File: config.mk
export PLATFORM = ihp-sg13g2
export DESIGN_NAME = seq_multiplier
export DESIGN_NICKNAME = d
export VERILOG_FILES = /design/src/rtl/mul_pkg.sv /design/src/rtl/mul_flags.sv /design/src/rtl/seq_multiplier.sv
export SDC_FILE = /design/constraint.sdc
export NUM_CORES = 1
export LEC_CHECK = 0
export BUFFER_PORTS_ARGS = -buffer_cell sg13g2_buf_2
export CORE_MARGIN = 30
export CORE_UTILIZATION = 30
export CTS_BUF_LIST = sg13g2_buf_4
export DETAILED_ROUTE_END_ITERATION = 16
export PLACE_DENSITY = 0.41
export SKIP_LAST_GASP = 1
export SYNTH_ARGS = -nofsm -noshare
export SYNTH_HDL_FRONTEND = slang
export SYNTH_HIERARCHICAL = 1
export SYNTH_SLANG_ARGS = --single-unit
File: constraint.sdc
create_clock -name Clk -period 8.1 [get_ports Clk]
set_input_delay 0.405 -clock Clk [delete_from_list [all_inputs] [get_ports Clk]]
set_output_delay 0.405 -clock Clk [all_outputs]
set_load 0.01 [all_outputs]
File: src/rtl/mul_pkg.sv
// Shared types for the iterative multiplier: FSM state encoding and flag bit positions.
package mul_pkg;

    typedef enum logic [1:0] {
        IDLE = 2'd0,
        CALC = 2'd1,
        FIX  = 2'd2,
        DONE = 2'd3
    } mul_state_t;

    localparam int FLAG_N = 3;
    localparam int FLAG_Z = 2;
    localparam int FLAG_C = 1;
    localparam int FLAG_V = 0;

endpackage

File: src/rtl/mul_flags.sv
// Combinational N/Z/C/V flag generation from a full 2W-bit product.
module mul_flags
    import mul_pkg::*;
#(
    parameter int WIDTH = 32
) (
    input  logic [2*WIDTH-1:0] prod,
    input  logic               s,
    output logic [3:0]         flags
);

    logic [WIDTH-1:0] lo;
    logic [WIDTH-1:0] hi;
    logic             hi_nz;
    logic             not_sext;

    assign lo = prod[WIDTH-1:0];
    assign hi = prod[2*WIDTH-1:WIDTH];

    always_comb begin
        hi_nz    = |hi;
        // Signed overflow: the upper half must be a pure copy of the low word's sign bit
        not_sext = (hi != {WIDTH{lo[WIDTH-1]}});

        flags         = 4'b0000;
        flags[FLAG_N] = lo[WIDTH-1];
        flags[FLAG_Z] = (lo == '0);
        flags[FLAG_C] = hi_nz;
        flags[FLAG_V] = s ? not_sext : hi_nz;
    end

endmodule

File: src/rtl/seq_multiplier.sv
// Radix-2 shift-add multiplier, one step per clock, signed/unsigned, valid/ready on both sides.
// Define MUL_HIGH_WORD_EN to expose the registered upper product word on OutHi.
module seq_multiplier #(
    parameter int WIDTH = 32
) (
    input  logic             Clk,
    input  logic             Rst,
    input  logic             In_Valid,
    output logic             In_Ready,
    input  logic [WIDTH-1:0] In1,
    input  logic [WIDTH-1:0] In2,
    input  logic             S,
    output logic             Out_Valid,
    input  logic             Out_Ready,
    output logic [WIDTH-1:0] Out,
    output logic [3:0]       Flags
`ifdef MUL_HIGH_WORD_EN
    ,
    output logic [WIDTH-1:0] OutHi
`endif
);

    import mul_pkg::*;

    // state | meaning
    // IDLE  | ready for operands
    // CALC  | WIDTH shift-add steps on the magnitudes
    // FIX   | apply result sign, register Out/Flags
    // DONE  | result valid, wait for Out_Ready

    localparam int CNT_W = $clog2(WIDTH) + 1;

    mul_state_t         state, state_nxt;
    logic               s_q;
    logic               sign_q;
    logic [2*WIDTH-1:0] mcand;
    logic [WIDTH-1:0]   mplier;
    logic [2*WIDTH-1:0] acc;
    logic [CNT_W-1:0]   cnt;

    logic               accept;
    logic [WIDTH-1:0]   mag1;
    logic [WIDTH-1:0]   mag2;
    logic [2*WIDTH-1:0] prod_fix;
    logic [3:0]         flags_c;

    assign In_Ready  = (state == IDLE);
    assign Out_Valid = (state == DONE);
    assign accept    = In_Valid && In_Ready;

    // Magnitudes held as W-bit unsigned so the most negative value maps onto itself
    assign mag1     = (S && In1[WIDTH-1]) ? -In1 : In1;
    assign mag2     = (S && In2[WIDTH-1]) ? -In2 : In2;
    assign prod_fix = sign_q ? -acc : acc;

    mul_flags #(
        .WIDTH (WIDTH)
    ) u_flags (
        .prod  (prod_fix),
        .s     (s_q),
        .flags (flags_c)
    );

    always_ff @(posedge Clk) begin
        if (Rst) begin
            state <= IDLE;
        end else begin
            state <= state_nxt;
        end
    end

    always_comb begin
        state_nxt = state;
        case (state)
            IDLE: if (accept) state_nxt = CALC;
            CALC: if (cnt == '0) state_nxt = FIX;
            FIX:  state_nxt = DONE;
            DONE: if (Out_Ready) state_nxt = IDLE;
            default: state_nxt = IDLE;
        endcase
    end

    always_ff @(posedge Clk) begin
        if (Rst) begin
            s_q    <= 1'b0;
            sign_q <= 1'b0;
            mcand  <= '0;
            mplier <= '0;
            acc    <= '0;
            cnt    <= '0;
            Out    <= '0;
            Flags  <= '0;
        end else begin
            case (state)
                IDLE: begin
                    if (accept) begin
                        s_q    <= S;
                        sign_q <= (In1[WIDTH-1] ^ In2[WIDTH-1]) & S;
                        mcand  <= {{WIDTH{1'b0}}, mag1};
                        mplier <= mag2;
                        acc    <= '0;
                        cnt    <= CNT_W'(WIDTH - 1);
                    end
                end
                CALC: begin
                    if (mplier[0]) begin
                        acc <= acc + mcand;
                    end
                    mcand  <= mcand << 1;
                    mplier <= mplier >> 1;
                    if (cnt != '0) begin
                        cnt <= cnt - CNT_W'(1);
                    end
                end
                FIX: begin
                    Out   <= prod_fix[WIDTH-1:0];
                    Flags <= flags_c;
                end
                default: begin
                end
            endcase
        end
    end

`ifdef MUL_HIGH_WORD_EN
    always_ff @(posedge Clk) begin
        if (Rst) begin
            OutHi <= '0;
        end else if (state == FIX) begin
            OutHi <= prod_fix[2*WIDTH-1:WIDTH];
        end
    end
`endif

endmodule

* Yosys cells after proc, flatten, opt, wreduce, memory -nomap -nowiden
Index checks and enable logic that the tools add are counted.
Widths: inputs -> output; s select.
** Storage, ports and cells
- Flip-flop bits (word level) :: 206
- Output and inout port bits :: 38
- Logic and storage cells :: 57
** Operators by class
- Add/sub/neg operators :: 5
- Eq/ne operators :: 9
- Multiplexer cells :: 18
- Bitwise gates (word level) :: 2
- Reductions and logical operators :: 14
** Operators with widths (number)
- $mux 64 :: 4
- $pmux 64 s2 :: 2
- $mux 32 :: 3
- $add 64x64->64 :: 1
- $neg 32->32 :: 2
- $neg 64->64 :: 1
- $pmux 32 s2 :: 1
- $logic_not 32->1 :: 1
- $ne 32x32->1 :: 1
- $reduce_or 32->1 :: 1
- $mux 6 :: 2
- $pmux 6 s2 :: 1
- $reduce_and 3->1 :: 3
- $pmux 2 s4 :: 1
- $logic_not 6->1 :: 1
- $mux 2 :: 3
- $ne 2x2->1 const B :: 3
- $reduce_bool 6->1 :: 1
- $sub 6x1->6 const B :: 1
- $eq 2x2->1 const B :: 2
- $ne 2x1->1 const B :: 2
- $reduce_and 2->1 :: 2
- $logic_and 1x1->1 :: 3
- $eq 2x1->1 const B :: 1
- 5 further kinds :: 5

* Depth between registers and ports, before layout
Gate-level depths: netlist of run 1.
- Depth in word-level cells :: 4
- Mapped depth :: 27

* Hierarchy
Netlist of run 1, hierarchy kept.
** By module, submodules not included
- seq_multiplier :: instances 1, cells each 2089, area each 27855.2 um^2
- mul_flags :: instances 1, cells each 38, area each 400.9 um^2

* Worst setup path before layout of run 1
No wires, ideal clock.
- Path kind :: register to register
- From :: register acc[0]
- To :: register Flags[0]
- Library setup time :: 0.126 ns
- Data arrival time :: 2.998 ns
- Slack :: 4.976 ns
- Stages on the path, launching flop included :: 27
- Buffers on the path :: 5
- Cell sequence :: dfrbpq_1 > buf_16 > nor4_2 > nand4_1 > nor4_2 > nand3b_1 > buf_4 > nor3_2 > nor2b_2 > nand2b_2 > nor3_2 > nand3_1 > buf_4 > nand2b_2 > or4_1 > buf_4 > or3_1 > buf_4 > nor3_2 > a21o_1 > xnor2_1 > nand4_1 > or4_1 > nor4_2 > a22oi_1 > nand2_1 > a21oi_1
** On the way
- Cells in the longest elaborated chain, start to end :: 4
- Elaborated cells between the ends (all ways) :: 5
** RTL lines
- start: declaration :: line seq_multiplier.sv:38 : logic [2*WIDTH-1:0] acc;
- start signal: assignment :: line seq_multiplier.sv:107 : acc <= acc + mcand;
- $neg 64->64 * :: line seq_multiplier.sv:54 : assign prod_fix = sign_q ? -acc : acc;
- $mux 64 * :: line seq_multiplier.sv:54
- via prod_fix[63] :: line seq_multiplier.sv:44 : logic [2*WIDTH-1:0] prod_fix;
- $ne 32x32->1 / $reduce_or 32->1 (equally long branches) :: line mul_flags.sv:23, mul_flags.sv:21
- $mux 1 * :: line mul_flags.sv:29 : flags[FLAG_V] = s ? not_sext : hi_nz;
- via flags_c[0] :: line seq_multiplier.sv:45 : logic [3:0] flags_c;
- end signal: assignment :: line seq_multiplier.sv:117 : Flags <= flags_c;
- end: declaration :: line seq_multiplier.sv:16 : output logic [3:0] Flags
Mark *: on every way through the listed nets, which the timed path passes. The rest lies on a longest branch.
A chain may end at the register's enable or synchronous reset.

* Worst setup path after layout of run 1
- From :: register acc[2]
- To :: register Flags[0]
The elaborated chain is that of the path after synthesis.

==> impl_metrics.json, run 1 <==
{
  "hpwl_um": 54200,
  "tapCellCount": 0,
  "grt_pass1_wl_um": 102000,
  "final_common_cell": "nor2_1",
  "status": "completed",
  "fp.dieW_um": 367,
  "fmax_mhz": 272,
  "crit_type": "reg2reg",
  "ys_top_cells_by_area": "dfrbpq_1 36%, xnor2_1 7.8%, nor2_1 7.1%",
  "p_sw_mw": 0.596,
  "drv_fanout": 0,
  "reg2reg_depth": 21,
  "min_delay_path_depth": 3,
  "first_global_vias": 15067,
  "grt_max_degree": 9,
  "syn_area_sq_mm": 0.0283,
  "ant_nets": 0,
  "postCtsSetupBuffers": 0,
  "metal4_length_um": 933,
  "fin_tns_setup_ns": 0,
  "layout_common_cells": "278 x nor2_1, 216 x nand2_1, 206 x dfrbpq_1, 206 x tiehi, 167 x o21ai_1",
  "setup_ws_ns": 4.42,
  "p_leak_nw": 4010,
  "worstPathArrival_ns": 3.98,
  "port_buffers": 106,
  "skew_ns": 0.0325,
  "cts_max_level": 3,
  "reg2reg_slack_ns": 4.42,
  "pin_count": 107,
  "final_layout_size_suffix_gt1_share_pct": 7.82,
  "hold_buffers": 0,
  "synth_seq_area_share_pct": 35.7,
  "crit_fanout": 7,
  "routed.top_layer": "Metal5",
  "synth_largest_area_cell": "dfrbpq_1",
  "synth_cells": 2127,
  "insertion_delay_ns": 0.45,
  "grt_overflow": 0,
  "p_int_mw": 1.87,
  "cp-endpoint": "Flags[0]$_SDFFE_PP0P_",
  "diodes": 0,
  "routedWlPerCell_um": 27.9,
  "dpl_cell_area_sq_mm": 0.0297,
  "max-slew-margin-rel_pct": 80.5,
  "design_area_sq_mm": 0.0307,
  "cts-root-buf": "buf_4",
  "cp-end-kind": "register",
  "p_per_area_mw_per_mm2": 80.6,
  "ys_ff_latch": 206,
  "synth_top_area_share_pct": 35.7,
  "syn_to_final_growth_pct": 8.60,
  "ys.warnings.count": 4,
  "cts_buffers": 52,
  "grt_antenna_before_repair": 1,
  "startpoint_type": "register",
  "worstSetupStartpoint": "acc[2]$_SDFFE_PP0P_",
  "syn_area_per_cell_sq_um": 13.3,
  "holdWs_ns": 0.185,
  "rr_endpoint": "Flags[0]$_SDFFE_PP0P_",
  "clock_sink_count": 206,
  "tightest_slew_ns": 0.489,
  "metal3_length_um": 35500,
  "dpl.cell_count": 2325,
  "wl_metal2_um": 30700,
  "swShare_pct": 24.1,
  "place_congestion": 0.511,
  "dr.first_iter.drc_count": 550,
  "cp.required_ns": 8.40,
  "cts.clk_slew.worst_paths_ns": 0.05,
  "post_drt_via_cell_ratio": 5.96,
  "cts_tree": "done",
  "num_vias": 14313,
  "setup_violations": 0,
  "combPwrFrac_pct": 16.4,
  "cts_resized": 0,
  "p_seq_share_pct": 60.9,
  "post-route-min-period_ns": 3.68,
  "die_y_um": 367,
  "drv_cap": 0,
  "core_area_sq_mm": 0.0938,
  "drtPass1Iterations": 5,
  "hold_viol": 0,
  "grt_setup_unrepaired": "false",
  "fin_crit_sh_pct": 45.4,
  "place_ws_ns": 4.39,
  "synth_cell_type_count": 37,
  "row_count": 81,
  "slew_viol_final": 0,
  "initial_core_util_pct": 30.1,
  "drt-total-wl_um": 67200,
  "r2r-start": "acc[2]$_SDFFE_PP0P_",
  "die_area_sq_mm": 0.135,
  "num-fill-cells": 6402,
  "synth_top_flop_cell": "dfrbpq_1",
  "instances_no_fill": 2403,
  "nets": 2448,
  "clockPowerShare_pct": 22.7,
  "hold_class": "in2reg",
  "ir_worst_vdd_mv": 4.97,
  "track_usage_pct": 6.50,
  "clock_path_buffers": 3,
  "drc": 0
}
==> synth_stat cells (all sizes together), types with 14 or more instances <==
library cell	count
o21ai	167
a221oi	25
nor2b	14
xnor2	152
dfrbpq	206
a21oi	167
nor3	87
buf	269
a21o	41
nor2	279
nor4	36
inv	48
or2	51
nand4	25
xor2	63
and2	43
nand3	29
nand2	216
a22oi	131
nand2b	30
==> cell type report <==
class                   count  area, sq um  share of cell area [%]
clock inverters            21          136                   0.443
tie cells                 206         1500                    4.87
multi-input cells        1603        15800                    51.4
flip-flops and latches    206        10100                    32.9
repair buffers            262         2090                    6.82
inverters                  48          261                   0.851
clock buffers              57          827                    2.70
==> power by group through the flow <==
stage / Clock [mW] / Sequential (mW) / Combinational, mW
floorplan: 0 / 1.50 / 0.308
global placement: 0 / 1.52 / 0.409
detailed placement: 0 / 1.53 / 0.411
CTS: 0.582 / 1.51 / 0.413
global route: 0.628 / 1.51 / 0.464
finish: 0.562 / 1.51 / 0.407
==> metal layers <==
layer   global-route usage (%)  vias up
Metal2                    13.5     6492
Metal5                       0        -
Metal4                       0        6
Metal1                       -     7669
Metal3                    12.5      146
==> cell families (layout without fill, tap and decap cells) <==
kind of cell              Yosys count  after routing  share of synthesized area, %
AOI/OAI and AO/OA                 531            531                          18.9
xor gates and xnor gates          215            215                          11.0
buffers and inverters             317            388                          8.41
DFF                               206            206                          35.7
muxes                               2              2                         0.128
other                               1            206                        0.0257
and+or+nand+nor                   855            855                          25.8
==> sequential cells by signal (all words and copies together), names as in the netlist <==
signal,flops
cnt,6
sign_q,1
state,2
acc,64
Out,32
s_q,1
mcand,64
Flags,4
mplier,32
==> how the worst min path moves through the flow <==
stage | from | end | slack (ns)
after floorplan | cnt[5]$_SDFFE_PP0P_ | cnt[5]$_SDFFE_PP0P_ | 0.27
after global placement | cnt[5]$_SDFFE_PP0P_ | cnt[5]$_SDFFE_PP0P_ | 0.28
after detailed placement | mplier[31]$_SDFFE_PP0P_ | mplier[31]$_SDFFE_PP0P_ | 0.29
after CTS | In1[0] | mcand[0]$_SDFFE_PP0P_ | 0.13
after global routing | In1[0] | mcand[0]$_SDFFE_PP0P_ | 0.11
final | In1[0] | mcand[0]$_SDFFE_PP0P_ | 0.18
==> per-stage QoR <==
| stage | util (%) | power (mW) |
|---|---|---|
| final | 32.7 | 2.47 |
| after global routing | 32.7 | 2.60 |
| after CTS | 32.7 | 2.50 |
| after detailed placement | 31.7 | 1.94 |
| after global placement | 31.7 | 1.93 |
| after floorplan | - | 1.81 |
==> worst max-delay path: stages, from the launching register on <==
cell	delay, ns
dfrbpq_1	0.25
nor4_2	0.19
nand4_1	0.25
nor4_2	0.23
nand3b_1	0.26
nor3_2	0.14
nor2b_2	0.15
nand2b_2	0.09
nor3_2	0.18
nand3_1	0.23
nand2b_2	0.18
or4_1	0.20
or3_1	0.17
nor3_2	0.09
a21o_1	0.13
xnor2_1	0.11
nand4_1	0.14
or4_1	0.23
nor4_2	0.11
a22oi_1	0.09
nand2_1	0.05
a21oi_1	0.06
No activity file was read; power rests on OpenSTA's default activity.
==> run 2: changes to the inputs <==
Clock period 8.1 ns to 3.6 ns, I/O delays scaled along.
==> impl_metrics.json, run 2 (same netlist as run 1, synthesis figures left out) <==
{
  "place_ws_ns": 0.120,
  "cts_resized": 0,
  "grt_max_degree": 9,
  "grt_antenna_before_repair": 1,
  "wl_metal2_um": 31200,
  "tapCellCount": 0,
  "worstSetupStartpoint": "acc[3]$_SDFFE_PP0P_",
  "ir_worst_vdd_mv": 3.60,
  "ant_nets": 0,
  "core_area_sq_mm": 0.0938,
  "crit_buf_inv": 1,
  "place_congestion": 0.513,
  "drc": 0,
  "tightest_slew_ns": 0.478,
  "initial_core_util_pct": 30.1,
  "drv_fanout": 0,
  "multi_input_area_sq_mm": 0.0158,
  "grt_pass1_wl_um": 103000,
  "cts-root-buf": "buf_4",
  "swShare_pct": 24.0,
  "syn_to_final_growth_pct": 12.4,
  "final_layout_size_suffix_gt1_share_pct": 7.45,
  "fp.dieW_um": 367,
  "post-route-min-period_ns": 3.42,
  "reg2reg_depth": 22,
  "p_int_mw": 4.26,
  "clockPowerShare_pct": 22.4,
  "row_count": 81,
  "critPathTopFamily": "simple AND/OR/NAND/NOR gates",
  "drt-total-wl_um": 67400,
  "seqCellArea_sq_mm": 0.0101,
  "nets": 2522,
  "routedWlPerCell_um": 27.2,
  "fmax_mhz": 292,
  "cp-end-kind": "register",
  "num-fill-cells": 6359,
  "hold_viol": 0,
  "hpwl_um": 54100,
  "max-slew-margin-rel_pct": 80.9,
  "skew_ns": 0.0291,
  "metal4_length_um": 1040,
  "pin_count": 107,
  "setup_violations": 0,
  "cts_tree": "done",
  "drv_cap": 0,
  "cpPeakStageDelay_ns": 0.24,
  "cts_buffers": 51,
  "layout_common_cells": "278 x nor2_1, 216 x nand2_1, 206 x dfrbpq_1, 206 x tiehi, 173 x buf_1",
  "p_seq_share_pct": 60.3,
  "cp.required_ns": 3.92,
  "clock_sink_count": 206,
  "crit_type": "reg2reg",
  "crit_fanout": 5,
  "startpoint_type": "register",
  "combPwrFrac_pct": 17.2,
  "setup_ws_ns": 0.179,
  "post_drt_via_cell_ratio": 5.85,
  "cts.clk_slew.worst_paths_ns": 0.06,
  "fin_util_pct": 33.9,
  "grt_overflow": 0,
  "status": "completed",
  "port_buffers": 106,
  "p_leak_nw": 3960,
  "die_area_sq_mm": 0.135,
  "cp-endpoint": "Flags[0]$_SDFFE_PP0P_",
  "rr_endpoint": "Flags[0]$_SDFFE_PP0P_",
  "fin_crit_sh_pct": 95.0,
  "path_depth": 22,
  "p_per_area_mw_per_mm2": 177,
  "slew_viol_final": 0,
  "hold_class": "in2reg",
  "r2r-start": "acc[3]$_SDFFE_PP0P_",
  "diodes": 0,
  "insertion_delay_ns": 0.45,
  "first_global_vias": 15428,
  "cts_max_level": 3,
  "worstPathArrival_ns": 3.74,
  "clock_path_buffers": 3,
  "p_sw_mw": 1.35,
  "dr.first_iter.drc_count": 578,
  "track_usage_pct": 6.56,
  "metal3_length_um": 35200,
  "reg2reg_slack_ns": 0.18,
  "top_regs": "acc: 64 flops, mcand: 64 flops",
  "drtPass1Iterations": 4,
  "cp_slowest_cell": "dfrbpq_1",
  "total_power_mw": 5.61,
  "final_common_cell": "nor2_1",
  "die_y_um": 367,
  "num_vias": 14524,
  "path_cells": "nor4_2 -> nand4_1 -> buf_4 -> nor4_2 -> nand3b_1 -> nor3_2 -> nor2b_2 -> nand2b_2 -> nor3_2 -> nand3_1 -> nand2b_2 -> or4_1 -> or3_1 -> nor3_2 -> a21o_1 -> xnor2_1 -> nand4_1 -> or4_1 -> nor4_2 -> a22oi_1 -> nand2_1 -> a21oi_1"
}
## run 2: worst min path at each step
stage	start	to	slack [ns]	cells past startpoint
after detailed placement	cnt[5]$_SDFFE_PP0P_	cnt[5]$_SDFFE_PP0P_	0.28	2
after floorplan	cnt[5]$_SDFFE_PP0P_	cnt[5]$_SDFFE_PP0P_	0.27	2
after global placement	cnt[5]$_SDFFE_PP0P_	cnt[5]$_SDFFE_PP0P_	0.28	2
final	In1[26]	mcand[26]$_SDFFE_PP0P_	0.05	4
after CTS	In1[1]	mcand[1]$_SDFFE_PP0P_	0.002	4
after global routing	In2[11]	mplier[11]$_SDFFE_PP0P_	0.003	4
## run 2: tightest hold or removal path, stage by stage
cell     delay [ns]
buf_2          0.07
xnor2_1        0.09
nand2_1        0.06
a21oi_1        0.07
## run 2: per-stage QoR
step	instances	setup TNS (ns)	hold WS (ns)	instance area, sq um
CTS	2479	0	0.00169	31700
floorplan	2332	0	0.266	29700
global route	2483	-0.0150	0.00314	31800
finish	2483	0	0.0525	31800
detailed placement	2342	0	0.281	29900
global placement	2342	0	0.280	29900
## run 2: layout make-up
type | instances | share of cell area [%]
clock buffer | 57 | 2.60
multi-input combinational | 1603 | 49.7
inverter | 48 | 0.822
clock inverter | 26 | 0.480
tie | 206 | 4.70
sequential | 206 | 31.8
timing repair buffer | 337 | 9.95
## run 2: power by group through the flow
stage               Combinational [mW]  Sequential, mW  Clock [mW]
floorplan                        0.693            3.37           0
global placement                 0.929            3.43           0
detailed placement               0.938            3.43           0
CTS                              0.977            3.39        1.30
global route                      1.09            3.40        1.41
finish                           0.967            3.39        1.26
## run 2: what timing repair did
| action | in CTS | in global routing |
|---|---|---|
| endpoints found under the setup margin | 0 | 2 |
| endpoints found under the hold margin | 54 | 3 |
| setup buffers | 0 | 1 |
| hold buffers | 54 | 3 |
## run 2: metal layers
metal,global-route usage (%),up-vias,share of wire [%]
Metal5,0,-,0.021
Metal1,-,7809,-
Metal4,0.0756,2,1.5
Metal3,12.6,158,52
Metal2,13.6,6555,46
==> run 3: changes to the inputs <==
--- a/config.mk
+++ b/config.mk
@@ -12,4 +12,5 @@
 export DETAILED_ROUTE_END_ITERATION = 16
 export PLACE_DENSITY = 0.41
+export SETUP_SLACK_MARGIN = 0.3
 export SKIP_LAST_GASP = 1
 export SYNTH_ARGS = -nofsm -noshare
==> constraint.sdc (replaced) <==
create_clock -name Clk -period 3.6 [get_ports Clk]
set_input_delay 0.36 -clock Clk [delete_from_list [all_inputs] [get_ports Clk]]
set_output_delay 0.36 -clock Clk [all_outputs]
set_load 0.01 [all_outputs]
==> impl_metrics.json, run 3 (same netlist as run 1, synthesis figures left out) <==
{
  "insertion_delay_ns": 0.45,
  "worstPathArrival_ns": 3.52,
  "grt_max_degree": 9,
  "grt_antenna_before_repair": 0,
  "tapCellCount": 0,
  "hpwl_um": 53500,
  "p_sw_mw": 1.34,
  "diodes": 0,
  "hold_class": "in2reg",
  "routedWlPerCell_um": 27.4,
  "drv_cap": 0,
  "setup_violations": 0,
  "cts_buffers": 52,
  "track_usage_pct": 6.43,
  "metal3_length_um": 34800,
  "drtPass1Iterations": 5,
  "drc": 0,
  "nets": 2478,
  "post_drt_via_cell_ratio": 5.82,
  "cpPeakStageDelay_ns": 0.24,
  "post-route-min-period_ns": 3.20,
  "status": "completed",
  "place_congestion": 0.509,
  "path_cells": "nor4_2 -> nand4_1 -> buf_4 -> nor4_2 -> nand3b_1 -> nor3_2 -> nor2b_2 -> nand2b_2 -> nor3_2 -> nand3_1 -> nand2b_2 -> or4_1 -> or3_1 -> nor3_2 -> a21o_1 -> xnor2_1 -> nand4_1 -> or4_1 -> nor4_2 -> a22oi_1 -> nand2_1 -> a21oi_1",
  "p_leak_nw": 3990,
  "wl_metal2_um": 30900,
  "cp_slowest_cell": "or4_1",
  "grt_setup_unrepaired": "true",
  "cts_tree": "done",
  "syn_to_final_growth_pct": 9.37,
  "fin_crit_sh_pct": 88.8,
  "crit_fanout": 5,
  "metal4_length_um": 832,
  "startpoint_type": "register",
  "p_seq_share_pct": 60.8,
  "skew_ns": 0.0315,
  "pin_count": 107,
  "row_count": 81,
  "slew_viol_final": 0,
  "die_y_um": 367,
  "fin_tns_setup_ns": 0,
  "p_per_area_mw_per_mm2": 180,
  "ant_nets": 0,
  "cp-end-kind": "register",
  "setup_ws_ns": 0.405,
  "clockPowerShare_pct": 22.5,
  "hold_viol": 0,
  "drt-total-wl_um": 66500,
  "first_global_vias": 14849,
  "num_vias": 14156,
  "swShare_pct": 24.0,
  "combPwrFrac_pct": 16.7,
  "fp.dieW_um": 367,
  "initial_core_util_pct": 30.1,
  "place_ws_ns": 0.132,
  "clock_sink_count": 206,
  "crit_type": "reg2reg",
  "cts_max_level": 3,
  "seqCellArea_sq_mm": 0.0101,
  "cts-root-buf": "buf_4",
  "die_area_sq_mm": 0.135,
  "grt_pass1_wl_um": 101000,
  "num-fill-cells": 6424,
  "port_buffers": 106,
  "p_int_mw": 4.23,
  "final_layout_size_suffix_gt1_share_pct": 7.81,
  "final_common_cell": "nor2_1",
  "dr.first_iter.drc_count": 541,
  "layout_common_cells": "278 x nor2_1, 216 x nand2_1, 206 x tiehi",
  "drv_fanout": 0,
  "max-slew-margin-rel_pct": 80.4,
  "tightest_slew_ns": 0.492,
  "clock_path_buffers": 3,
  "ir_worst_vdd_mv": 4.44,
  "fmax_mhz": 313,
  "top_regs": "acc: 64 flops, mcand: 64 flops",
  "cts.clk_slew.worst_paths_ns": 0.05,
  "core_area_sq_mm": 0.0938,
  "total_power_mw": 5.57,
  "multi_input_area_sq_mm": 0.0158,
  "cp.required_ns": 3.93,
  "grt_overflow": 0
}
run 3: final cells by class:
class                           count  area share [%]
Clock buffer                       57            2.68
Sequential cell                   206            32.7
Clock inverter                     20           0.399
Inverter                           48           0.845
Multi-Input combinational cell   1603            51.1
Timing Repair Buffer              292            7.51
Tie cell                          206            4.84
run 3: metrics by stage:
stage / area, sq um / std cells / hold WS (ns) / utilization (%)
final: 30900 / 2432 / 0.144 / 33.0
after global routing: 30900 / 2432 / 0.0678 / 33.0
after CTS: 30800 / 2420 / 0.0950 / 32.9
after detailed placement: 29800 / 2341 / 0.290 / 31.8
after global placement: 29800 / 2341 / 0.282 / 31.8
after floorplan: 29700 / 2332 / 0.266 / -
run 3: worst paths after layout:
kind	startpoint	endpoint	slack (ns)	cells after the start
max reg2reg	acc[3]$_SDFFE_PP0P_	Flags[0]$_SDFFE_PP0P_	0.40	22
max	acc[3]$_SDFFE_PP0P_	Flags[0]$_SDFFE_PP0P_	0.40	22
min reg2reg	mplier[31]$_SDFFE_PP0P_	mplier[31]$_SDFFE_PP0P_	0.30	2
min	In1[0]	mcand[0]$_SDFFE_PP0P_	0.14	3
run 3: power groups by stage:
stage	Clock, mW	Combinational (mW)	Sequential [mW]
4_1_cts	1.31	0.938	3.39
6_report	1.26	0.931	3.39
3_5_place_dp	0	0.931	3.43
2_1_floorplan	0	0.693	3.37
5_1_grt	1.42	1.06	3.40
3_3_place_gp	0	0.927	3.43
run 3: worst max-delay path: cells and delay by family, from the launching register on:
family	cells	cell delay [ns]
AND/OR/NAND/NOR	17	2.39
AO/OA/AOI/OAI	3	0.28
XOR/XNOR	1	0.10
flip-flops	1	0.21
buffers and inverters	1	0.11
run 3: per-layer routing:
| metal | vias to the layer above | GRT usage [%] | share of wire (%) |
|---|---|---|---|
| Metal4 | 2 | 0.123 | 1.3 |
| Metal2 | 6325 | 13.4 | 46 |
| Metal3 | 110 | 12.3 | 52 |
| Metal1 | 7719 | - | - |
| Metal5 | - | 0 | 0.071 |
run 3: repair_timing:
| item | CTS | global route |
|---|---|---|
| gates resized for setup | 0 | 1 |
| hold buffers | 0 | 0 |
| pin swaps | 2 | 11 |
| setup buffers | 2 | 12 |
| endpoints found under the setup margin | 2 | 6 |
